--- src/rtl/ifetch_unit.sv ---
// Instruction-fetch front end: owns the PC, fetches over a req/ack handshake into a small queue,
// and feeds the IF/ID register. Define FETCH_STATS_EN to add fetchCount/flushCount outputs.
module ifetch_unit #(
    parameter logic [31:0] RESET_PC = 32'h0000_0000,
    parameter int          QDEPTH   = 2
) (
    input  logic        clk,
    input  logic        rst_n,
    input  logic        loadad,
    input  logic        redirect,
    input  logic [31:0] redirectPc,
    output logic        imemReq,
    output logic [31:0] imemAddr,
    input  logic        imemAck,
    input  logic [31:0] imemData,
    output logic        instValid,
    output logic [31:0] pcNewtoIF,
    output logic [31:0] instoIF
`ifdef FETCH_STATS_EN
    ,
    output logic [31:0] fetchCount,
    output logic [31:0] flushCount
`endif
);

    localparam int AW = $clog2(QDEPTH);
    localparam int CW = AW + 1;
    localparam logic [CW-1:0] DEPTH_C = CW'(QDEPTH);
    localparam logic [31:0]   BUBBLE  = {6'b111111, 26'b0};

    typedef enum logic [1:0] {IDLE, REQ, DROP} state_t;

    state_t         state_q, state_d;
    logic [31:0]    fetch_pc_q, fetch_pc_d;
    logic [31:0]    req_addr_q, req_addr_d;
    logic [CW-1:0]  count_q, count_d;
    logic [AW-1:0]  head_q, head_d;
    logic [AW-1:0]  tail_q, tail_d;
    logic [31:0]    q_pc_q   [QDEPTH];
    logic [31:0]    q_pc_d   [QDEPTH];
    logic [31:0]    q_inst_q [QDEPTH];
    logic [31:0]    q_inst_d [QDEPTH];
    logic           push;
    logic           pop;
    logic [31:0]    redirect_pc_w;

    assign redirect_pc_w = redirectPc & ~32'h3;

    always_comb begin
        state_d    = state_q;
        fetch_pc_d = fetch_pc_q;
        count_d    = count_q;
        head_d     = head_q;
        tail_d     = tail_q;
        q_pc_d     = q_pc_q;
        q_inst_d   = q_inst_q;
        push       = (state_q == REQ) && imemAck && !redirect;
        pop        = (count_q != '0) && !loadad && !redirect;

        // A redirect wins over everything: flush the queue and retarget the PC.
        if (redirect) begin
            count_d    = '0;
            head_d     = '0;
            tail_d     = '0;
            fetch_pc_d = redirect_pc_w;
        end else begin
            if (push) begin
                q_pc_d[tail_q]   = fetch_pc_q + 32'd4;
                q_inst_d[tail_q] = imemData;
                tail_d           = tail_q + 1'b1;
                fetch_pc_d       = fetch_pc_q + 32'd4;
            end
            if (pop) begin
                head_d = head_q + 1'b1;
            end
            count_d = count_q + {{(CW-1){1'b0}}, push} - {{(CW-1){1'b0}}, pop};
        end

        case (state_q)
            IDLE: begin
                if (!redirect && (count_q < DEPTH_C)) begin
                    state_d = REQ;
                end
            end
            REQ: begin
                if (redirect) begin
                    state_d = imemAck ? IDLE : DROP;
                end else if (imemAck) begin
                    state_d = (count_d < DEPTH_C) ? REQ : IDLE;
                end
            end
            DROP: begin
                if (imemAck) begin
                    state_d = IDLE;
                end
            end
            default: state_d = IDLE;
        endcase

        // The outstanding address must stay put while a dropped request drains.
        req_addr_d = (state_d == DROP) ? req_addr_q : fetch_pc_d;
    end

    always_ff @(posedge clk or negedge rst_n) begin
        if (!rst_n) begin
            state_q    <= IDLE;
            fetch_pc_q <= RESET_PC;
            req_addr_q <= RESET_PC;
            count_q    <= '0;
            head_q     <= '0;
            tail_q     <= '0;
            for (int i = 0; i < QDEPTH; i++) begin
                q_pc_q[i]   <= '0;
                q_inst_q[i] <= '0;
            end
        end else begin
            state_q    <= state_d;
            fetch_pc_q <= fetch_pc_d;
            req_addr_q <= req_addr_d;
            count_q    <= count_d;
            head_q     <= head_d;
            tail_q     <= tail_d;
            q_pc_q     <= q_pc_d;
            q_inst_q   <= q_inst_d;
        end
    end

    assign imemReq   = (state_q != IDLE);
    assign imemAddr  = req_addr_q;
    assign instValid = (count_q != '0);
    assign pcNewtoIF = instValid ? q_pc_q[head_q] : 32'h0;
    assign instoIF   = instValid ? q_inst_q[head_q] : BUBBLE;

`ifdef FETCH_STATS_EN
    logic [31:0] fetch_count_q, fetch_count_d;
    logic [31:0] flush_count_q, flush_count_d;

    always_comb begin
        fetch_count_d = fetch_count_q + {31'b0, push};
        flush_count_d = flush_count_q + {31'b0, redirect};
    end

    always_ff @(posedge clk or negedge rst_n) begin
        if (!rst_n) begin
            fetch_count_q <= '0;
            flush_count_q <= '0;
        end else begin
            fetch_count_q <= fetch_count_d;
            flush_count_q <= flush_count_d;
        end
    end

    assign fetchCount = fetch_count_q;
    assign flushCount = flush_count_q;
`endif

endmodule

--- config.mk ---
export PLATFORM = asap7
export DESIGN_NAME = ifetch_unit
export DESIGN_NICKNAME = d
export VERILOG_FILES = /design/src/rtl/ifetch_unit.sv
export SDC_FILE = /design/constraint.sdc
export NUM_CORES = 1
export LEC_CHECK = 0
export CAP_MARGIN = 40
export CORE_UTILIZATION = 40
export CORNER = BC
export CTS_BUF_LIST = BUFx4_ASAP7_75t_R BUFx8_ASAP7_75t_R BUFx16f_ASAP7_75t_R
export CTS_CLUSTER_SIZE = 30
export DETAILED_ROUTE_END_ITERATION = 10
export DONT_BUFFER_PORTS = 1
export GPL_TIMING_DRIVEN = 0
export MAX_ROUTING_LAYER = M5
export PLACE_DENSITY = 0.54
export SYNTH_ARGS = -nofsm -noshare
export SYNTH_HDL_FRONTEND = slang
export SYNTH_SLANG_ARGS = --single-unit
--- constraint.sdc ---
# times in ps, capacitances in fF
create_clock -name clk -period 280 [get_ports clk]
set_input_delay 42 -clock clk [delete_from_list [all_inputs] [get_ports clk]]
set_output_delay 42 -clock clk [all_outputs]
set_load 5 [all_outputs]
--- asap7_excerpts/config.mk ---
# Excerpt of asap7/config.mk
# The design's config.mk overrides what is set with ?=.
export DONT_USE_CELLS          = *x1p*_ASAP7* *xp*_ASAP7*
export DONT_USE_CELLS          += SDF* ICG*
export IO_PLACER_H             ?= M4
export IO_PLACER_V             ?= M5
export PLACE_DENSITY ?= 0.60
export MIN_ROUTING_LAYER       ?= M2
export MIN_CLK_ROUTING_LAYER   ?= M4
export MAX_ROUTING_LAYER       ?= M7
--- asap7_excerpts/tech.lef ---
# Excerpt of asap7/lef/asap7_tech_1x_201209.lef
LAYER M1
  TYPE ROUTING ;
  DIRECTION VERTICAL ;
  PITCH 0.036 ;
  WIDTH 0.018 ;
END M1
LAYER M2
  TYPE ROUTING ;
  DIRECTION HORIZONTAL ;
  WIDTH 0.018 ;
  PITCH 0.045 0.036 ;
END M2
LAYER M3
  TYPE ROUTING ;
  DIRECTION VERTICAL ;
  PITCH 0.036 ;
  WIDTH 0.018 ;
END M3
LAYER M4
  TYPE ROUTING ;
  DIRECTION HORIZONTAL ;
  PITCH 0.048 ;
  WIDTH 0.024 ;
END M4
LAYER M5
  TYPE ROUTING ;
  DIRECTION VERTICAL ;
  PITCH 0.048 ;
  WIDTH 0.024 ;
END M5
LAYER M6
  TYPE ROUTING ;
  DIRECTION HORIZONTAL ;
  PITCH 0.064 ;
  WIDTH 0.032 ;
END M6
LAYER M7
  TYPE ROUTING ;
  DIRECTION VERTICAL ;
  PITCH 0.064 ;
  WIDTH 0.032 ;
  TYPE ROUTING ;
  DIRECTION VERTICAL ;
END M7
# Excerpt of asap7/lef/asap7sc7p5t_28_R_1x_220121a.lef
SITE asap7sc7p5t
  CLASS CORE ;
  SIZE 0.054 BY 0.270 ;
END asap7sc7p5t
--- asap7_excerpts/setRC.tcl ---
# Excerpt of asap7/setRC.tcl
# kohm/um and fF/um, for estimates until the routed wires are extracted.
set_layer_rc -layer M2 -resistance 4.62311E-02 -capacitance 1.84542E-01
set_layer_rc -layer M3 -resistance 3.63251E-02 -capacitance 1.53955E-01
set_layer_rc -layer M4 -resistance 2.03083E-02 -capacitance 1.89434E-01
set_layer_rc -layer M5 -resistance 1.93005E-02 -capacitance 1.71593E-01
set_layer_rc -layer M6 -resistance 1.18619E-02 -capacitance 1.76146E-01
set_layer_rc -layer M7 -resistance 1.25311E-02 -capacitance 1.47030E-01
set_wire_rc -signal -resistance 3.23151E-02 -capacitance 1.73323E-01
set_wire_rc -clock -resistance 5.13971E-02 -capacitance 1.44549E-01
--- asap7_excerpts/cells.lib ---
/* An excerpt, not the whole library; the values are those that the flow read. It holds, for a
   selection of cell families, the type with the most total area after synthesis. It also covers
   part of the worst setup path after synthesis. Some of that path's arcs have their delay table,
   with only the index points near the path's slews and loads. All files have the units and
   conditions of the first. Everything else is left out. */
/* asap7/lib/NLDM/asap7sc7p5t_AO_RVT_FF_nldm_211120.lib.gz */
library (asap7sc7p5t_AO_RVT_FF_nldm_211120) {
  delay_model : table_lookup;
  capacitive_load_unit (1,ff);
  leakage_power_unit : "1pW";
  time_unit : "1ps";
  voltage_unit : "1V";
  nom_temperature : 0;
  nom_voltage : 0.77;
  operating_conditions (PVT_0P77V_0C) {
    process : 1;
    temperature : 0;
    voltage : 0.77;
  }
  cell (AO21x1_ASAP7_75t_R) {
    area : 0.08748;
    leakage_power () {
      value : 82.0151;
    }
    pin (Y) {
      direction : output;
      function : "(A1 * A2) + (B)";
      max_capacitance : 46.08;
    }
    pin (A1) {
      direction : input;
      capacitance : 0.620008;
    }
    pin (A2) {
      direction : input;
      capacitance : 0.634173;
    }
    pin (B) {
      direction : input;
      capacitance : 0.634463;
    }
  }
}
/* asap7/lib/NLDM/asap7sc7p5t_SIMPLE_RVT_FF_nldm_211120.lib.gz */
library (asap7sc7p5t_SIMPLE_RVT_FF_nldm_250407) {
  lu_table_template (delay_template_7x7) {
    variable_1 : input_net_transition;
    variable_2 : total_output_net_capacitance;
  }
  cell (AND2x2_ASAP7_75t_R) {
    area : 0.08748;
    pin (Y) {
      direction : output;
      function : "(A * B)";
      max_capacitance : 92.16;
      timing () {
        related_pin : "A";
        timing_sense : positive_unate;
        timing_type : combinational;
        cell_rise (delay_template_7x7) {
          index_1 ("5, 10");
          index_2 ("1.44, 2.88");
          values ( \
            "14.6598, 17.17", \
            "15.6383, 18.1461" \
          );
        }
      }
    }
    pin (A) {
      direction : input;
      capacitance : 0.565527;
    }
    pin (B) {
      direction : input;
      capacitance : 0.577011;
    }
  }
  cell (NAND2x1_ASAP7_75t_R) {
    area : 0.08748;
    cell_leakage_power : 73.0228;
    leakage_power () {
      value : 73.0228;
    }
    pin (Y) {
      direction : output;
      function : "(!A) + (!B)";
      max_capacitance : 46.08;
    }
    pin (A) {
      direction : input;
      capacitance : 1.07898;
    }
    pin (B) {
      direction : input;
      capacitance : 1.08055;
    }
  }
  cell (OR4x2_ASAP7_75t_R) {
    area : 0.11664;
    pin (Y) {
      direction : output;
      function : "(A) + (B) + (C) + (D)";
      max_capacitance : 92.16;
      timing () {
        related_pin : "C";
        timing_sense : positive_unate;
        timing_type : combinational;
        cell_fall (delay_template_7x7) {
          index_1 ("5, 10");
          index_2 ("2.88, 5.76");
          values ( \
            "34.4198, 39.6615", \
            "35.3186, 40.5636" \
          );
        }
      }
    }
    pin (A) {
      direction : input;
      capacitance : 0.656953;
    }
    pin (B) {
      direction : input;
      capacitance : 0.61397;
    }
    pin (C) {
      direction : input;
      capacitance : 0.611683;
    }
    pin (D) {
      direction : input;
      capacitance : 0.629715;
    }
  }
  cell (XOR2x2_ASAP7_75t_R) {
    area : 0.16038;
    pin (Y) {
      direction : output;
      function : "(A * !B) + (!A * B)";
      max_capacitance : 92.16;
      timing () {
        related_pin : "B";
        timing_sense : non_unate;
        timing_type : combinational;
        cell_rise (delay_template_7x7) {
          index_1 ("20, 40");
          index_2 ("1.44, 2.88");
          values ( \
            "28.3523, 30.9757", \
            "32.7811, 35.3928" \
          );
        }
      }
    }
    pin (A) {
      direction : input;
      capacitance : 0.995826;
    }
    pin (B) {
      direction : input;
      capacitance : 1.08174;
    }
  }
}
/* asap7/lib/NLDM/asap7sc7p5t_SEQ_RVT_FF_nldm_220123.lib */
library (asap7sc7p5t_SEQ_RVT_FF_nldm_220123) {
  lu_table_template (delay_template_7x7) {
    variable_1 : input_net_transition;
    variable_2 : total_output_net_capacitance;
  }
  cell (DFFASRHQNx1_ASAP7_75t_R) {
    area : 0.37908;
    leakage_power () {
      value : 190.671;
    }
    pin (QN) {
      direction : output;
      function : "IQN";
      max_capacitance : 46.08;
      timing () {
        related_pin : "CLK";
        timing_sense : non_unate;
        timing_type : rising_edge;
        cell_fall (delay_template_7x7) {
          index_1 ("5, 10");
          index_2 ("1.44, 2.88, 5.76");
          values ( \
            "40.4407, 46.7566, 56.3899", \
            "41.9779, 48.2945, 57.9249" \
          );
        }
      }
    }
    pin (CLK) {
      direction : input;
      capacitance : 0.503152;
    }
    pin (D) {
      direction : input;
      capacitance : 0.623429;
    }
    pin (RESETN) {
      direction : input;
      capacitance : 0.802909;
    }
    pin (SETN) {
      direction : input;
      capacitance : 1.16446;
    }
    ff (IQN,IQNN) {
      clear : "!SETN";
      clocked_on : "CLK";
      next_state : "!D";
      preset : "!RESETN";
    }
  }
}
=== The excerpt's cells in the synthesized netlist ===
{| class="wikitable"
|+ Cells by type
! cell type !! count !! area (um2)
|-
| DFFASRHQNx1 || 198 || 75.058
|-
| NAND2x1 || 126 || 11.022
|-
| AO21x1 || 125 || 10.935
|-
| AND2x2 || 60 || 5.249
|-
| XOR2x2 || 8 || 1.283
|-
| OR4x2 || 2 || 0.233
|-
| types not in the excerpt (36) || 558 || 51.365
|-
| total || 1077 || 155.146
|}

=== Worst setup path after synthesis, arc by arc ===
OpenSTA, ideal clock, no wires.

* Path kind: register -> register
* Clock arrival at the launching flip-flop: 0.0 ps

{| class="wikitable"
|+ Arcs
! cell type !! arc !! edges !! input slew (ps) !! load (fF) !! arc delay (ps)
|-
| DFFASRHQNx1 || CLK->QN || rise->fall || 0.0 || 5.23 || 53.1
|-
| OR5x1 || A->Y || fall->fall || 37.9 || 1.33 || 35.5
|-
| BUFx6f || A->Y || fall->fall || 15.0 || 7.64 || 17.4
|-
| BUFx12f || A->Y || fall->fall || 10.1 || 8.68 || 14.8
|-
| OR4x2 || C->Y || fall->fall || 7.9 || 5.49 || 39.7
|-
| XOR2x2 || B->Y || fall->rise || 22.6 || 1.21 || 28.5
|-
| AND2x2 || A->Y || rise->rise || 8.5 || 0.63 || 13.9
|-
| AO21x2 || B->Y || rise->rise || 6.2 || 0.62 || 10.9
|}

* Data arrival time: 213.9 ps
* Required time: 265.3 ps
* Setup slack: 51.5 ps

==> impl_metrics.prom <==
# TYPE chip_impl_metric gauge
chip_impl_info{name="outcome",value="finished, final reports clean"} 1
chip_impl_metric{name="power_leakage",unit="nW"} 101
chip_impl_metric{name="total_area_of_multi_input_combinational_cells",unit="um^2"} 68.6
chip_impl_metric{name="synth.ff_latch_count",unit=""} 198
chip_impl_metric{name="initial_utilization",unit="%"} 40.6
chip_impl_metric{name="number_of_antenna_violating_nets_in_the_routed_design",unit=""} 0
chip_impl_info{name="synth_flop_cell",value="DFFASRHQNx1_ASAP7_75t_R"} 1
chip_impl_metric{name="nFillCells",unit=""} 2204
chip_impl_metric{name="track_usage",unit="%"} 13.9
chip_impl_metric{name="layout.area.seq",unit="um^2"} 75.1
chip_impl_metric{name="detail_route.iter0.violations",unit=""} 230
chip_impl_info{name="clock-root-buffer",value="BUFx4_ASAP7_75t_R"} 1
chip_impl_metric{name="timing.final.crit_share",unit="%"} 97.7
chip_impl_metric{name="die_height",unit="um"} 21.7
chip_impl_metric{name="num_vias",unit=""} 11900
chip_impl_metric{name="worst_ir_drop_vdd",unit="mV"} 6.83
chip_impl_metric{name="rr_worst_depth",unit=""} 9
chip_impl_metric{name="slew_headroom",unit="%"} 45.8
chip_impl_metric{name="core_region_area",unit="um^2"} 382
chip_impl_metric{name="synth_seq_area_share",unit="%"} 48.4
chip_impl_metric{name="drt_first_pass_iters",unit=""} 4
chip_impl_metric{name="average_routed_wire_per_standard_cell",unit="um"} 2.43
chip_impl_metric{name="worst_clock_skew",unit="ps"} 6.75
chip_impl_info{name="timing.critical_path.from",value="head_q$_DFFE_PN0P_"} 1
chip_impl_metric{name="largest_net_degree_at_the_start_of_global_routing",unit=""} 182
chip_impl_metric{name="clock_tree.htree_level_count",unit=""} 4
chip_impl_metric{name="drive_above_1_share",unit="%"} 40.4
chip_impl_metric{name="timing.final.hold_violations",unit=""} 0
chip_impl_info{name="hold-path-endpoint",value="imemAddr[31]$_DFFE_PN0N_"} 1
chip_impl_metric{name="synth_area_per_cell",unit="um^2"} 0.144
chip_impl_metric{name="synth.cell_area",unit="um^2"} 155
chip_impl_metric{name="cts_inserted_buffers",unit=""} 17
chip_impl_metric{name="globalplace.congestion",unit=""} 0.631
chip_impl_metric{name="pre_cts_ws",unit="ps"} 35.1
chip_impl_metric{name="routed_wirelength",unit="um"} 4180
chip_impl_metric{name="postLayoutCoreUtil",unit="%"} 51.1
chip_impl_info{name="rr_startpoint",value="fetch_pc_q[3]$_DFF_PN0_"} 1
chip_impl_metric{name="area_growth",unit="%"} 25.7
chip_impl_metric{name="hold-path-cell-count",unit=""} 4
chip_impl_metric{name="timing.reg2reg.setup_slack",unit="ps"} 14
chip_impl_metric{name="clock_sinks",unit=""} 198
chip_impl_metric{name="layout.nets",unit=""} 1632
chip_impl_metric{name="min_period",unit="ps"} 273
chip_impl_metric{name="antennaDiodeCount",unit=""} 0
chip_impl_metric{name="design.portCount",unit=""} 167
chip_impl_info{name="critical_path_class",value="reg -> out"} 1
chip_impl_metric{name="detailedPlacementHpwl",unit="um"} 2880
chip_impl_metric{name="critical_path_buf_inv_count",unit=""} 3
chip_impl_info{name="clock_tree_from_tritoncts",value="done"} 1
chip_impl_info{name="timing.critical_path.max_delay_family",value="buffers and inverters"} 1
chip_impl_metric{name="dieArea",unit="um^2"} 471
chip_impl_metric{name="grt_pass1_wl",unit="um"} 6240
chip_impl_info{name="min-delay-path-class",value="in -> reg"} 1
chip_impl_metric{name="detail_route.vias_per_cell",unit=""} 6.92
chip_impl_metric{name="die_x",unit="um"} 21.7
chip_impl_metric{name="synth_instances",unit=""} 1077
chip_impl_metric{name="async_flop_share",unit="%"} 100
chip_impl_metric{name="route.detailed.drc",unit=""} 0
chip_impl_metric{name="max_freq",unit="GHz"} 3.66
chip_impl_metric{name="required",unit="ps"} 238
chip_impl_metric{name="timing_max_transition_violations_final",unit=""} 0
chip_impl_metric{name="crit_arrival",unit="ps"} 231
chip_impl_metric{name="grt-ovfl-total",unit=""} 0
chip_impl_metric{name="maxCapViolCount",unit=""} 0
chip_impl_info{name="worst_setup_path_end_kind",value="output pin"} 1
chip_impl_metric{name="worstPathMaxFanout",unit=""} 10
chip_impl_metric{name="power.density_cell_area",unit="nW/um^2"} 17800
chip_impl_metric{name="worst_path_setup_slack_after_routing",unit="ps"} 6.53
chip_impl_metric{name="crit_path_max_incr_delay",unit="ps"} 40
chip_impl_info{name="cpMaxStageDelayCell",value="DFFASRHQNx1_ASAP7_75t_R"} 1
chip_impl_metric{name="ys.warnings.count",unit=""} 1
chip_impl_metric{name="timing_worst_slew_pin_value",unit="ps"} 173
chip_impl_info{name="crit-reg2reg-capture",value="imemAddr[17]$_DFFE_PN0N_"} 1
chip_impl_info{name="hold_path.startpoint",value="redirectPc[31]"} 1
chip_impl_metric{name="place_inst",unit=""} 1418
chip_impl_info{name="critPathLaunchType",value="flop"} 1
chip_impl_metric{name="clk_pin_slew_worst_paths",unit="ps"} 17
chip_impl_metric{name="layout.cells.non_filler",unit=""} 1717
chip_impl_metric{name="quantity_of_i_o_buffers_inserted_on_ports",unit=""} 0
chip_impl_metric{name="finalSetupViolations",unit=""} 0
chip_impl_metric{name="via_count_of_the_first_global_routing_pass",unit=""} 10700
chip_impl_metric{name="insertion_delay",unit="ps"} 82
chip_impl_metric{name="synth.distinct_cells",unit=""} 42
chip_impl_metric{name="rows",unit=""} 72
chip_impl_metric{name="ctsLongestPathBuffers",unit=""} 2
chip_impl_info{name="cp_cell_sequence",value="BUFx2 > BUFx4f > BUFx3 > OA211x2"} 1
-- routing by layer --
layer | track usage [%] | wire [um]
M2 | 25.7 | 1710
M3 | 21.4 | 2030
M4 | 2.62 | 336
M5 | 2.44 | 100
M6 | - | 0
M7 | - | 0
-- placed cells by master, fill, tap and decap left out, drive strengths merged --
cell and count:
AND2 60, AND3 14, AND4 2, AND5 2, AO21 127, AO211 1
AO22 12, AO221 5, AO222 1, AO31 3, AO32 5, AOI21 11
AOI22 4, BUF 372, DFFASRHQN 198, INV 121, NAND2 126, NOR2 73
NOR3 7, OA21 63, OA211 66, OA22 5, OA31 4, OAI21 12
OR2 22, OR3 26, OR4 11, OR5 3, TIEHI 198, XNOR2 11
XOR2 8
-- area by class of cell --
class	instances	share of cell area [%]
flip-flops and latches	198	38.5
well taps	144	2.15
multi-input cells	684	35.2
plain buffers	81	3.53
clock inverters	8	0.329
clock buffers	21	2.97
inverters	113	2.54
repair buffers	270	10.4
tie cells	198	4.44
-- cell usage after synthesis, types with 2 or more instances --
library cell	instances	area (um^2)
AO21x2_ASAP7_75t_R	2	0.204
DFFASRHQNx1_ASAP7_75t_R	198	75.1
OR2x2_ASAP7_75t_R	21	1.84
OAI21x1_ASAP7_75t_R	12	1.40
XNOR2x2_ASAP7_75t_R	10	1.60
OA211x2_ASAP7_75t_R	66	7.70
OA21x2_ASAP7_75t_R	63	6.43
OR4x2_ASAP7_75t_R	2	0.233
OR4x1_ASAP7_75t_R	9	0.919
AO21x1_ASAP7_75t_R	125	10.9
AO22x1_ASAP7_75t_R	11	1.44
AO221x1_ASAP7_75t_R	5	0.729
XOR2x2_ASAP7_75t_R	8	1.28
NOR2x1_ASAP7_75t_R	73	6.39
INVx1_ASAP7_75t_R	113	4.94
OR3x2_ASAP7_75t_R	6	0.612
OA31x2_ASAP7_75t_R	4	0.875
AND4x1_ASAP7_75t_R	2	0.204
OA22x2_ASAP7_75t_R	5	0.729
AND3x1_ASAP7_75t_R	14	1.22
NAND2x1_ASAP7_75t_R	126	11.0
BUFx3_ASAP7_75t_R	5	0.437
AOI22x1_ASAP7_75t_R	4	0.583
AO31x2_ASAP7_75t_R	3	0.700
AO32x1_ASAP7_75t_R	5	0.583
OR5x1_ASAP7_75t_R	3	0.350
BUFx2_ASAP7_75t_R	70	5.10
NOR3x1_ASAP7_75t_R	6	0.962
AND5x1_ASAP7_75t_R	2	0.233
AND2x2_ASAP7_75t_R	60	5.25
BUFx6f_ASAP7_75t_R	4	0.583
AOI21x1_ASAP7_75t_R	11	1.28
OR3x1_ASAP7_75t_R	20	1.75
-- stage by stage --
stage	TNS (ps)	instance area (um^2)	hold slack, ps	power (W)
after global placement	0	168	33.1	0.00222
final	0	195	3.85	0.00348
after detailed placement	0	168	33.0	0.00222
after CTS	-78.2	194	0.618	0.00349
after floorplan	0	164	25.1	0.00214
after global routing	-0.0813	195	1.37	0.00359
-- worst min-delay path: cells and delay by family --
kind | cells | cell delay (ps)
buf+inv | 2 | 24
compound gates | 2 | 33
-- state kept, by name, indices dropped and copies added (netlist names) --
register,cells
q_inst_q,64
count_q,2
q_pc_q,64
head_q,1
fetch_pc_q,32
imemAddr,32
state_q,2
tail_q,1
-- power by group --
group          total [W]  switching [W]  internal [W]
clock            0.00106       0.000440      0.000624
sequential       0.00139       0.000164       0.00122
combinational    0.00103       0.000477      0.000552
-- how the worst max path moves through the flow --
stage                                          end  slack (ps)  cells after the start
final                                pcNewtoIF[27]           7                      4
after global routing                   instoIF[28]       -0.08                      5
after CTS                              instoIF[28]          -5                      5
after detailed placement  imemAddr[27]$_DFFE_PN0N_          35                      6
after global placement    imemAddr[27]$_DFFE_PN0N_          35                      6
after floorplan             q_pc_q[16]$_DFFE_PN0P_          51                      7
-- timing repair --
action,4_1_cts,5_1_grt
hold endpoints to repair,325,2
setup buffers,1,0
pin swaps,2,2
endpoints found under the setup margin,50,56
hold buffers,264,3
-- cell families (layout without fill, tap and decap cells) --
family | Yosys count | in the layout | synth area share [%]
AND/OR/NAND/NOR | 346 | 346 | 20.2
AO/OA/AOI/OAI | 319 | 319 | 22.0
flip-flops | 198 | 198 | 48.4
buffers and inverters | 194 | 493 | 7.38
XOR/XNOR | 19 | 19 | 1.97
other | 1 | 198 | 0.0282
Power figures use the tool's default switching activity.
